### src/rtl/imem_loader_if.sv
// Stream-in and instruction-memory write bundle for the program loader.
// The master side feeds bytes and start; the slave side is the loader.
interface imem_loader_if #(
  parameter int unsigned ADDR_WIDTH = 4,
  parameter int unsigned WORD_WIDTH = 16
);
  logic                  start;
  logic                  in_valid;
  logic [7:0]            in_data;
  logic                  in_ready;
  logic                  imem_we;
  logic [ADDR_WIDTH-1:0] imem_addr;
  logic [WORD_WIDTH-1:0] imem_wdata;
  logic                  cpu_hold;
  logic                  busy;
  logic                  done;
  logic                  error;
  logic [ADDR_WIDTH:0]   words_loaded;

  modport master (
    output start, in_valid, in_data,
    input  in_ready, imem_we, imem_addr, imem_wdata,
    input  cpu_hold, busy, done, error, words_loaded
  );

  modport slave (
    input  start, in_valid, in_data,
    output in_ready, imem_we, imem_addr, imem_wdata,
    output cpu_hold, busy, done, error, words_loaded
  );
endinterface

### src/rtl/imem_loader.sv
// Framed byte-stream loader: COUNT, N big-endian words, XOR checksum.
// Writes words to imem from address 0 and holds the CPU for the whole load.
module imem_loader #(
  parameter int unsigned ADDR_WIDTH = 4,
  parameter int unsigned WORD_WIDTH = 16
) (
  input  logic          clk,
  input  logic          rst,
  imem_loader_if.slave  bus
);
  localparam int unsigned DEPTH = 2 ** ADDR_WIDTH;
  localparam int unsigned CW    = ADDR_WIDTH + 1;

  typedef enum logic [2:0] {
    S_IDLE, S_COUNT, S_HI, S_LO, S_WRITE, S_CHECK, S_DONE, S_ERROR
  } state_e;

  state_e                state_q, state_d;
  logic [7:0]            chk_q, chk_d;
  logic [7:0]            hi_q, hi_d;
  logic [CW-1:0]         cnt_q, cnt_d;
  logic [CW-1:0]         n_q, n_d;
  logic [ADDR_WIDTH-1:0] addr_q, addr_d;
  logic [WORD_WIDTH-1:0] wdata_q, wdata_d;
  logic                  in_ready_q, in_ready_d;
  logic                  we_q, we_d;
  logic                  hold_q, hold_d;
  logic                  busy_q, busy_d;
  logic                  done_q, done_d;
  logic                  err_q, err_d;
  logic                  xfer_c;

  // in_ready_q mirrors the current state, so a transfer never depends on in_valid timing
  assign xfer_c = bus.in_valid && in_ready_q;

  always_comb begin
    state_d = state_q;
    chk_d   = chk_q;
    hi_d    = hi_q;
    cnt_d   = cnt_q;
    n_d     = n_q;
    addr_d  = addr_q;
    wdata_d = wdata_q;

    unique case (state_q)
      S_IDLE, S_ERROR: begin
        if (bus.start) begin
          state_d = S_COUNT;
          chk_d   = 8'd0;
          cnt_d   = CW'(0);
        end
      end
      S_COUNT: begin
        if (xfer_c) begin
          chk_d = chk_q ^ bus.in_data;
          n_d   = CW'(bus.in_data);
          if (bus.in_data == 8'd0 || 32'(bus.in_data) > DEPTH) state_d = S_ERROR;
          else                                                 state_d = S_HI;
        end
      end
      S_HI: begin
        if (xfer_c) begin
          hi_d    = bus.in_data;
          chk_d   = chk_q ^ bus.in_data;
          state_d = S_LO;
        end
      end
      S_LO: begin
        if (xfer_c) begin
          chk_d   = chk_q ^ bus.in_data;
          addr_d  = cnt_q[ADDR_WIDTH-1:0];
          wdata_d = WORD_WIDTH'({hi_q, bus.in_data});
          state_d = S_WRITE;
        end
      end
      S_WRITE: begin
        cnt_d   = cnt_q + CW'(1);
        state_d = (cnt_q + CW'(1) == n_q) ? S_CHECK : S_HI;
      end
      S_CHECK: begin
        if (xfer_c) state_d = (bus.in_data == chk_q) ? S_DONE : S_ERROR;
      end
      S_DONE:  state_d = S_IDLE;
      default: state_d = S_IDLE;
    endcase

    // Status outputs are registered decodes of the state being entered
    in_ready_d = (state_d == S_COUNT) || (state_d == S_HI) ||
                 (state_d == S_LO)    || (state_d == S_CHECK);
    we_d       = (state_d == S_WRITE);
    hold_d     = (state_d != S_IDLE);
    busy_d     = (state_d != S_IDLE) && (state_d != S_ERROR);
    done_d     = (state_d == S_DONE);
    err_d      = (state_d == S_ERROR);
  end

  always_ff @(posedge clk or posedge rst) begin
    if (rst) begin
      state_q    <= S_IDLE;
      chk_q      <= 8'd0;
      hi_q       <= 8'd0;
      cnt_q      <= CW'(0);
      n_q        <= CW'(0);
      addr_q     <= '0;
      wdata_q    <= '0;
      in_ready_q <= 1'b0;
      we_q       <= 1'b0;
      hold_q     <= 1'b0;
      busy_q     <= 1'b0;
      done_q     <= 1'b0;
      err_q      <= 1'b0;
    end else begin
      state_q    <= state_d;
      chk_q      <= chk_d;
      hi_q       <= hi_d;
      cnt_q      <= cnt_d;
      n_q        <= n_d;
      addr_q     <= addr_d;
      wdata_q    <= wdata_d;
      in_ready_q <= in_ready_d;
      we_q       <= we_d;
      hold_q     <= hold_d;
      busy_q     <= busy_d;
      done_q     <= done_d;
      err_q      <= err_d;
    end
  end

  assign bus.in_ready     = in_ready_q;
  assign bus.imem_we      = we_q;
  assign bus.imem_addr    = addr_q;
  assign bus.imem_wdata   = wdata_q;
  assign bus.cpu_hold     = hold_q;
  assign bus.busy         = busy_q;
  assign bus.done         = done_q;
  assign bus.error        = err_q;
  assign bus.words_loaded = cnt_q;
endmodule
### src/flat_wrapper.sv
// flat-port wrapper written by rule: the top's interface ports become plain ports
module imem_loader_flat 
#(
  parameter int unsigned ADDR_WIDTH = 4,
  parameter int unsigned WORD_WIDTH = 16
)
  (clk, rst, bus_start, bus_in_valid, bus_in_data, bus_in_ready, bus_imem_we, bus_imem_addr, bus_imem_wdata, bus_cpu_hold, bus_busy, bus_done, bus_error, bus_words_loaded);
  imem_loader_if #(.ADDR_WIDTH(ADDR_WIDTH), .WORD_WIDTH(WORD_WIDTH)) bus_i ();
  input  logic clk;
  input  logic rst;
  input wire logic [$bits(bus_i.start)-1:0] bus_start;
  input wire logic [$bits(bus_i.in_valid)-1:0] bus_in_valid;
  input wire logic [$bits(bus_i.in_data)-1:0] bus_in_data;
  output wire logic [$bits(bus_i.in_ready)-1:0] bus_in_ready;
  output wire logic [$bits(bus_i.imem_we)-1:0] bus_imem_we;
  output wire logic [$bits(bus_i.imem_addr)-1:0] bus_imem_addr;
  output wire logic [$bits(bus_i.imem_wdata)-1:0] bus_imem_wdata;
  output wire logic [$bits(bus_i.cpu_hold)-1:0] bus_cpu_hold;
  output wire logic [$bits(bus_i.busy)-1:0] bus_busy;
  output wire logic [$bits(bus_i.done)-1:0] bus_done;
  output wire logic [$bits(bus_i.error)-1:0] bus_error;
  output wire logic [$bits(bus_i.words_loaded)-1:0] bus_words_loaded;
  assign bus_i.start = bus_start;
  assign bus_i.in_valid = bus_in_valid;
  assign bus_i.in_data = bus_in_data;
  assign bus_in_ready = bus_i.in_ready;
  assign bus_imem_we = bus_i.imem_we;
  assign bus_imem_addr = bus_i.imem_addr;
  assign bus_imem_wdata = bus_i.imem_wdata;
  assign bus_cpu_hold = bus_i.cpu_hold;
  assign bus_busy = bus_i.busy;
  assign bus_done = bus_i.done;
  assign bus_error = bus_i.error;
  assign bus_words_loaded = bus_i.words_loaded;
  imem_loader #(.ADDR_WIDTH(ADDR_WIDTH), .WORD_WIDTH(WORD_WIDTH)) u_core (.clk(clk), .rst(rst), .bus(bus_i));
endmodule
### config.mk
export PLATFORM = ihp-sg13g2
export DESIGN_NAME = imem_loader_flat
export DESIGN_NICKNAME = d
export VERILOG_FILES = /design/src/rtl/imem_loader_if.sv /design/src/rtl/imem_loader.sv /design/src/flat_wrapper.sv
export SDC_FILE = /design/constraint.sdc
export NUM_CORES = 1
export LEC_CHECK = 0
export BUFFER_PORTS_ARGS = -buffer_cell sg13g2_buf_1
export CAP_MARGIN = 20
export CORE_AREA = 18 18 135 127
export CTS_CLUSTER_DIAMETER = 200
export DETAILED_ROUTE_END_ITERATION = 16
export DIE_AREA = 0 0 153 145
export PLACE_DENSITY = 0.64
export SETUP_SLACK_MARGIN = 0.5
export SYNTH_ARGS = -nofsm -noshare
export SYNTH_HDL_FRONTEND = slang
export SYNTH_SLANG_ARGS = --single-unit
### constraint.sdc
create_clock -name clk -period 2.3 [get_ports clk]
set_clock_uncertainty 0.15 [all_clocks]
set_input_delay 0.46 -clock clk [delete_from_list [all_inputs] [get_ports clk]]
set_output_delay 0.46 -clock clk [all_outputs]
set_load 0.1 [all_outputs]
==> impl_metrics.toml, run 1 <==
[timing]
finalCritPeriodShare_pct = 71.5
finalMaxSlewViolations = 0
setup_viol = 0
period_needed_ns = 1.64
fmax_ghz = 0.608
rsz0062_at_grt = "no"
max-slew-margin-rel_pct = 82.9
hold_viol = 0
drv_fanout = 0
worst_slew_pin_slew_ns = 0.429
tns_ns = 0

[grt]
grtUsageTotal_pct = 5.20
grt-ovfl-total = 0
grt_max_degree = 9
grt_pass1_wl_um = 13100
grt_pass1_vias = 2033
antenna_found_initial = 0

[drt]
vias_per_cell = 6.10
drtIter0Drc = 183
metal2_length_um = 4220
wl_per_cell_um = 26.2
vias = 1854
wl_metal3_um = 3690
firstDrtPassIters = 4
wl_metal4_um = 55
drtAntennaViolNets = 0
routed_wl_um = 7970
drc_errors = 0

[critical_path]
path_delay_family = "simple AND/OR/NAND/NOR gates"
cp_common_cell = "buf_1"
cp-end-kind = "flop"
path_depth = 5
crit_arrival_ns = 1.61
cpMaxStageDelayCell = "nor3_2"
crit_fanout = 8
r2r_cells = 4
cp-start-kind = "primary input"
slowest_delay_ns = 0.39
path_cells = "buf_1 -> nand3_1 -> nor3_2 -> buf_1 -> mux2_1"
critPathKind = "in2reg"
cp_num_buf_inv = 2
crit_required_ns = 2.27

[logic_synthesis]
netlist_area_sq_um = 4820
synth_seq_cells = 55
syn_avg_cell_area_sq_um = 20.0
synth.distinct_cells = 30
syn-num-nets = 253
synth-main-ff-cell = "dfrbpq_1"
syn_inst = 241
yosysWarnings = 1
ys_seq_area_share_pct = 55.8

[min_path]
whs_path_depth = 1
hold_class = "reg2reg"

[floorplan]
initial_core_util_pct = 39.1
design.core.area_sq_um = 12300
die_h_um = 145
nWellTaps = 0
io_pins = 43
fp-row-count = 28
die_w_um = 153
dieArea_sq_um = 22200

[cts]
postCtsSetupRepairBufs = 0
cts_sinks = 55
cts_resized = 0
clk_pin_slew_worst_paths_ns = 0.05
clock_latency_ns = 0.24
clk_path_buf_depth = 2
cts_made_buffers = 9
cts_max_level = 3
cts_tree = "done"
postCtsHoldBufs = 0
cts-root-buf = "buf_4"

[cells_and_area]
fillers = 750
fin_cells = 304
antenna_cells = 0
area_delta_synth_final_pct = 9.21
fin_nets = 317
drive_above_1_share_pct = 4.61
final_core_util_pct = 42.7
layout_common_cells = "buf_1 (63), dfrbpq_1 (55), mux2_1 (34)"
mostFrequentLayoutCell = "buf_1"

[placement]
port_buffers = 42
gp_congestion = 0.461
dp.cells = 294
dpl.hpwl_um = 6140

[job]
drv_cap = 0

[status]
status = "finished, final reports clean"

[power_and_ir_drop]
ir_drop_uv = 8420
finalPower_mw = 3.73
power.leakage_nw = 466
p_per_area_nw_per_um2 = 709
## state kept, by name (all words and copies together) (netlist names)
register                 flops
u_core.bus.busy              1
u_core.bus.cpu_hold          1
u_core.bus.done              1
u_core.bus.error             1
u_core.bus.imem_addr         4
u_core.bus.imem_wdata       16
u_core.bus.imem_we           1
u_core.bus.in_ready          1
u_core.bus.words_loaded      5
u_core.chk_q                 8
u_core.hi_q                  8
u_core.n_q                   5
u_core.state_q               3
## path summary, 6_finish.rpt
| kind | from | endpoint | slack [ns] |
|---|---|---|---|
| worst max-delay path | bus_in_valid | u_core.bus.imem_wdata[1] | 0.66 |
| worst min-delay path | u_core.hi_q[3] | u_core.bus.imem_wdata[11] | 0.17 |
| worst max register to register | u_core.bus.in_ready | u_core.bus.imem_wdata[1] | 0.74 |
| worst min register to register | u_core.hi_q[3] | u_core.bus.imem_wdata[11] | 0.17 |
| max in group asynchronous | rst | u_core.bus.busy | 1.07 |
| min in group asynchronous | rst | u_core.bus.imem_wdata[12] | 0.36 |
## cell usage after synthesis (3+ instances only)
cell type / count / area (sq um)
dfrbpq_1: 55 / 2690
xor2_1: 9 / 131
a21oi_1: 9 / 81.6
nor2_1: 19 / 138
nor3_1: 3 / 27.2
nand3_1: 14 / 127
a21o_1: 4 / 50.8
nand3b_1: 3 / 38.1
inv_1: 5 / 27.2
buf_2: 4 / 36.3
nand2_1: 12 / 87.1
mux2_1: 34 / 617
nor4_1: 5 / 54.4
buf_4: 3 / 43.5
nand2b_1: 10 / 90.7
buf_8: 3 / 70.8
xnor2_1: 4 / 58.1
o21ai_1: 23 / 209
nor2b_1: 6 / 54.4
## cell type report
type,instances,area [sq um],area share (%)
Clock buffer,9,131,2.48
Clock inverter,1,5.44,0.103
Inverter,5,27.2,0.517
Multi-Input combinational cell,170,1950,36.9
Sequential cell,55,2690,51.1
Timing Repair Buffer,64,466,8.85
## layer usage
metal / part of all wire, % / up-vias / GRT usage (%)
Metal5: 0 / - / 0
Metal4: 0.69 / 0 / 0
Metal3: 46 / 16 / 8.44
Metal2: 53 / 820 / 12.9
Metal1: - / 1018 / -
## metrics by stage
step	hold WS, ns	setup slack, ns	cell area [sq um]
5_1_grt	0.174	0.593	5270
3_3_place_gp	0.147	0.474	5130
6_report	0.166	0.655	5270
2_1_floorplan	0.135	0.519	4820
4_1_cts	0.163	0.670	5270
3_5_place_dp	0.156	0.423	5130
## where the power goes
group / switching [mW] / internal [mW]
Combinational: 1.02 / 0.421
Sequential: 0.147 / 1.81
Clock: 0.190 / 0.146
Total: 1.35 / 2.38
## kinds of logic (layout without fill, tap and decap cells)
kind of cell,after synthesis,after routing,share of synthesized area (%)
buf+inv,16,79,3.84
xor+xnor,13,13,3.91
compound gates,41,41,8.42
simple gates,82,82,15.2
flops,55,55,55.8
mux,34,34,12.8
No activity file was read; power rests on OpenSTA's default activity.
==> run 2, diff against run 1 <==
ABC_AREA = 1   (was default)
CORE_AREA = 18 18 132 123   (was 18 18 135 127)
DIE_AREA = 0 0 150 141   (was 0 0 153 145)
PLACE_DENSITY = 0.67   (was 0.64)
clock period = 1.51 ns   (was 2.3 ns; I/O delays follow)
==> impl_metrics.toml, run 2 <==
[floorplan]
initial_core_util_pct = 39.0
die_w_um = 150
fp-row-count = 27
die_h_um = 141
nWellTaps = 0
io_pins = 43
dieArea_sq_um = 21200
design.core.area_sq_um = 11600

[timing]
rsz0062_at_grt = "yes"
period_needed_ns = 1.39
finalMaxSlewViolations = 0
drv_fanout = 0
hold_viol = 0
tns_ns = 0
finalCritPeriodShare_pct = 92.1
fmax_ghz = 0.719
setup_viol = 0
worst_slew_pin_slew_ns = 0.317
max-slew-margin-rel_pct = 87.3

[cells_and_area]
drive_above_1_share_pct = 36.2
fin_nets = 397
layout_common_cells = "buf_1 (68), nand2_1 (48), o21ai_1 (36)"
mostFrequentLayoutCell = "buf_1"
antenna_cells = 0
fin_cells = 390
fillers = 593
area_delta_synth_final_pct = 51.7
largest_reg_flops = 16
register_area_sq_um = 2750
multiInputGateArea_sq_um = 1730

[drt]
drc_errors = 0
drtAntennaViolNets = 0
vias = 2075
wl_per_cell_um = 23.3
firstDrtPassIters = 4
vias_per_cell = 5.32
routed_wl_um = 9080
drtIter0Drc = 110

[cts]
postCtsHoldBufs = 0
clock_latency_ns = 0.24
cts_tree = "done"
cts_made_buffers = 9
cts_max_level = 3
clk_path_buf_depth = 2
clk_pin_slew_worst_paths_ns = 0.06
cts_sinks = 55
cts-root-buf = "buf_4"

[critical_path]
cp-start-kind = "flop"
reg2reg_to = "u_core.bus.busy"
cp_common_cell = "nand3_1"
crit_fanout = 6
path_cells = "nand2_2 -> nor2_2 -> nand3_1 -> buf_1 -> nand3_1 -> nand2_2 -> nand3_1 -> nand3_1 -> nand2_2 -> nor2b_2 -> nor2_1"
path_delay_family = "simple AND/OR/NAND/NOR gates"
crit_required_ns = 1.49
critPathKind = "reg2reg"
rr_startpoint = "u_core.bus.words_loaded[0]"
slowest_delay_ns = 0.23
cp_num_buf_inv = 1
r2r_slack_ns = 0.12
cp-end-kind = "flop"
cpMaxStageDelayCell = "dfrbpq_2"
r2r_cells = 11
crit_arrival_ns = 1.37

[placement]
gp_congestion = 0.473
dp.cells = 320
port_buffers = 42
dpl.hpwl_um = 6030

[power_and_ir_drop]
comb_power_share_pct = 48.3
p_sw_mw = 2.51
power.leakage_nw = 365
p_per_area_nw_per_um2 = 1050
switching_share_pct = 34.8
internal_power_mw = 4.71
p_clk_share_pct = 8.0
p_seq_share_pct = 43.7
ir_drop_uv = 15000

[grt]
grt_use_metal4_pct = 0.108
grt_busiest_layer = "Metal2"
use_metal2_pct = 14.5
grt_pass1_wl_um = 13900
grt_max_degree = 9
grt-ovfl-total = 0
grtUsageTotal_pct = 5.93
grt_pass1_vias = 2177
grt_use_metal3_pct = 9.64
antenna_found_initial = 0

[status]
status = "finished, final reports clean"

[logic_synthesis]
synth_area_leaders = "dfrbpq_1 (60%), nand2_1 (9.6%), o21ai_1 (7.2%), mux2_1 (4.0%), inv_1 (3.2%)"
yosysWarnings = 1
syn-num-nets = 273
synth.distinct_cells = 21
ys_seq_area_share_pct = 59.5
netlist_top_cells_count = "nand2_1 (60), dfrbpq_1 (55), o21ai_1 (36)"
synth_top_cell_area_share_pct = 59.5
syn_inst = 261
syn_avg_cell_area_sq_um = 17.3
synth_seq_cells = 55
synth-main-ff-cell = "dfrbpq_1"
netlist_area_sq_um = 4530
synth.most_common_cell = "nand2_1"
synth_top_area_cell = "dfrbpq_1"

[min_path]
hold_class = "in2async"

[job]
drv_cap = 0
run 2: cell count changes in the layout (fill, tap and decap cells not counted), sizes merged, moves of 7 or more:
cell / previous run / this run
buf: 73 / 134
nand2: 12 / 71
mux2: 34 / 10
inv: 6 / 29
o21ai: 23 / 36
nand2b: 11 / 1
xor2: 9 / 2
run 2: metrics by stage:
step | power (mW) | worst slack (ns) | hold WS (ns) | utilization (%) | instance area (sq um)
2_1_floorplan | 4.89 | 0.0493 | 0.117 | - | 4650
3_3_place_gp | 5.22 | 0.0936 | 0.129 | 43.1 | 5010
3_5_place_dp | 5.25 | 0.0669 | 0.131 | 43.1 | 5010
4_1_cts | 6.93 | 0.152 | 0.125 | 56.3 | 6540
5_1_grt | 7.55 | 0.0357 | 0.115 | 59.1 | 6870
6_report | 7.22 | 0.120 | 0.132 | 59.1 | 6870
run 2: what timing repair did:
action                     CTS  global route
setup buffers               32            22
pin swaps                   13            17
hold endpoints to repair     0             0
setup endpoints to repair   85            85
gates resized for setup    171            23
run 2: routing by layer:
metal	wire, um	part of all wire [%]
Metal5	0	0
Metal4	166	1.8
Metal3	3780	42
Metal2	5130	56
run 2: final cells by class:
type                       count  share of cell area, %
clock buffer                  15                   2.54
inverter                      28                   2.54
sequential                    55                   40.0
timing repair buffer         119                   29.7
clock inverter                 1                 0.0793
multi-input combinational    172                   25.1
run 2: power groups by stage:
stage,clock (mW),combinational (mW),sequential (mW)
2_1_floorplan,0,0.900,3.99
6_report,0.579,3.49,3.15
5_1_grt,0.653,3.70,3.20
3_5_place_dp,0,2.21,3.04
3_3_place_gp,0,2.19,3.03
4_1_cts,0.592,3.18,3.16
run 2: kinds of logic after synthesis:
kind of cell / count (synthesis) / synth area share, %
xor gates and xnor gates: 12 / 3.85
muxes: 10 / 4.01
DFF: 55 / 59.5
AOI/OAI and AO/OA: 42 / 8.42
and+or+nand+nor: 108 / 19.5
buffers and inverters: 34 / 4.73
run 2: how the worst max path moves through the flow:
stage,depth (start not counted),slack [ns],start,endpoint
2_1_floorplan,12,0.05,u_core.bus.words_loaded[0],u_core.bus.busy
3_3_place_gp,10,0.09,bus_in_data[0],u_core.bus.busy
3_5_place_dp,10,0.07,bus_in_data[0],u_core.bus.busy
4_1_cts,11,0.15,u_core.bus.words_loaded[0],u_core.bus.busy
5_1_grt,11,0.04,u_core.bus.words_loaded[0],u_core.bus.busy
6_report,11,0.12,u_core.bus.words_loaded[0],u_core.bus.busy
==> run 3, diff against run 2 <==
BUFFER_PORTS_ARGS = -buffer_cell sg13g2_buf_2   (was -buffer_cell sg13g2_buf_1)
==> impl_metrics.toml, run 3 (synthesis gave the netlist of run 2 again) <==
[grt]
grt_pass1_wl_um = 13200
grt_max_degree = 9
grt-ovfl-total = 0
grtUsageTotal_pct = 5.58
antenna_found_initial = 0
grt_pass1_vias = 2082

[power_and_ir_drop]
p_per_area_nw_per_um2 = 1060
power.leakage_nw = 381
ir_drop_uv = 18400

[floorplan]
nWellTaps = 0
io_pins = 43
die_h_um = 141
design.core.area_sq_um = 11600
dieArea_sq_um = 21200
fp-row-count = 27
die_w_um = 150
initial_core_util_pct = 39.0

[critical_path]
critPathKind = "reg2reg"
r2r_slack_ns = 0.13
reg2reg_to = "u_core.bus.busy"
crit_arrival_ns = 1.35
crit_fanout = 6
cpMaxStageDelayCell = "dfrbpq_2"
cp-start-kind = "flop"
rr_startpoint = "u_core.bus.words_loaded[0]"
path_cells = "nand2_2 -> nor2_2 -> nand2_2 -> nand2_2 -> nand3_1 -> nand2_2 -> nand3_1 -> nand3_1 -> nand2_2 -> nor2b_2 -> nor2_1"
cp-end-kind = "flop"
r2r_cells = 11
crit_required_ns = 1.48
path_depth = 11
path_delay_family = "simple AND/OR/NAND/NOR gates"
slowest_delay_ns = 0.24
cp_num_buf_inv = 0
cp_common_cell = "nand2_2"

[timing]
finalCritPeriodShare_pct = 91.3
holdWs_ns = 0.143
finalMaxSlewViolations = 0
max-slew-margin-rel_pct = 91.4
drv_fanout = 0
tns_ns = 0
hold_viol = 0
fmax_ghz = 0.726
worst_slew_pin_slew_ns = 0.216
period_needed_ns = 1.38
rsz0062_at_grt = "yes"
setup_viol = 0

[cells_and_area]
fillers = 579
layout_common_cells = "nand2_1 (49), buf_1 (44), o21ai_1 (36)"
fin_nets = 378
antenna_cells = 0
mostFrequentLayoutCell = "nand2_1"
drive_above_1_share_pct = 38.5
register_area_sq_um = 2750
largest_reg_flops = 16
area_delta_synth_final_pct = 47.6
multiInputGateArea_sq_um = 1710
finalInstanceArea_sq_um = 6680
final_core_util_pct = 57.5

[drt]
metal2_length_um = 4810
drtIter0Drc = 97
vias = 1996
drtAntennaViolNets = 0
vias_per_cell = 5.38
drc_errors = 0
wl_metal4_um = 97
wl_metal3_um = 3730
firstDrtPassIters = 4
routed_wl_um = 8640
wl_per_cell_um = 23.3

[min_path]
whs_path_depth = 2
hp-start = "u_core.hi_q[5]"
hold_path_end = "u_core.hi_q[5]"
hold_class = "reg2reg"

[cts]
cts_sinks = 55
cts-root-buf = "buf_4"
cts_tree = "done"
clk_pin_slew_worst_paths_ns = 0.05
postCtsHoldBufs = 0
cts_made_buffers = 9
cts_max_level = 3
clk_path_buf_depth = 2
clock_latency_ns = 0.24

[placement]
dpl.hpwl_um = 6060
gp_congestion = 0.474
postPlaceCellArea_sq_um = 5080
port_buffers = 42

[status]
status = "finished, final reports clean"

[job]
drv_cap = 0
## run 3: cell types whose count changed in the layout (fill, tap and decap cells not counted), sizes merged
cell,previous run,this run
buf,134,115
## run 3: repair_timing
item                       CTS  global route
setup endpoints to repair   84            82
setup buffers               20            15
hold endpoints to repair     0             0
pin swaps                   10             5
resized for setup          123            35
## run 3: per-layer routing
metal,GRT usage [%],share of wire (%)
Metal2,13.9,56
Metal3,8.95,43
Metal5,0,0
Metal4,0,1.1
## run 3: worst max path at each step
stage                                     startpoint               to  slack [ns]
after CTS                 u_core.bus.words_loaded[0]  u_core.bus.busy        0.15
after global routing      u_core.bus.words_loaded[0]  u_core.bus.done        0.06
final                     u_core.bus.words_loaded[0]  u_core.bus.busy        0.13
after global placement                bus_in_data[0]  u_core.bus.busy        0.11
after floorplan           u_core.bus.words_loaded[0]  u_core.bus.busy        0.05
after detailed placement              bus_in_data[0]  u_core.bus.busy        0.08
## run 3: cell type report
class | count | area share, %
clock buffer | 15 | 2.61
clock inverter | 1 | 0.0815
inverter | 28 | 2.69
multi-input combinational | 172 | 25.7
sequential | 55 | 41.1
timing repair buffer | 100 | 27.8
## run 3: tightest hold or removal path, cell delays in order, from the launching register on
cell and delay [ns]:
dfrbpq_1 0.19, nand2_1 0.04, o21ai_1 0.04
## run 3: where the power goes
group          internal [mW]  switching (mW)
clock network          0.267           0.316
logic                   1.52            1.81
registers               2.83           0.336
total                   4.61            2.46
## run 3: stage by stage
stage                     total power, mW  std cells  setup slack (ns)
after global routing                 7.37        371            0.0577
after floorplan                      4.89        261            0.0493
after CTS                            6.73        356             0.146
after detailed placement             5.33        320            0.0850
final                                7.07        371             0.132
after global placement               5.30        320             0.110
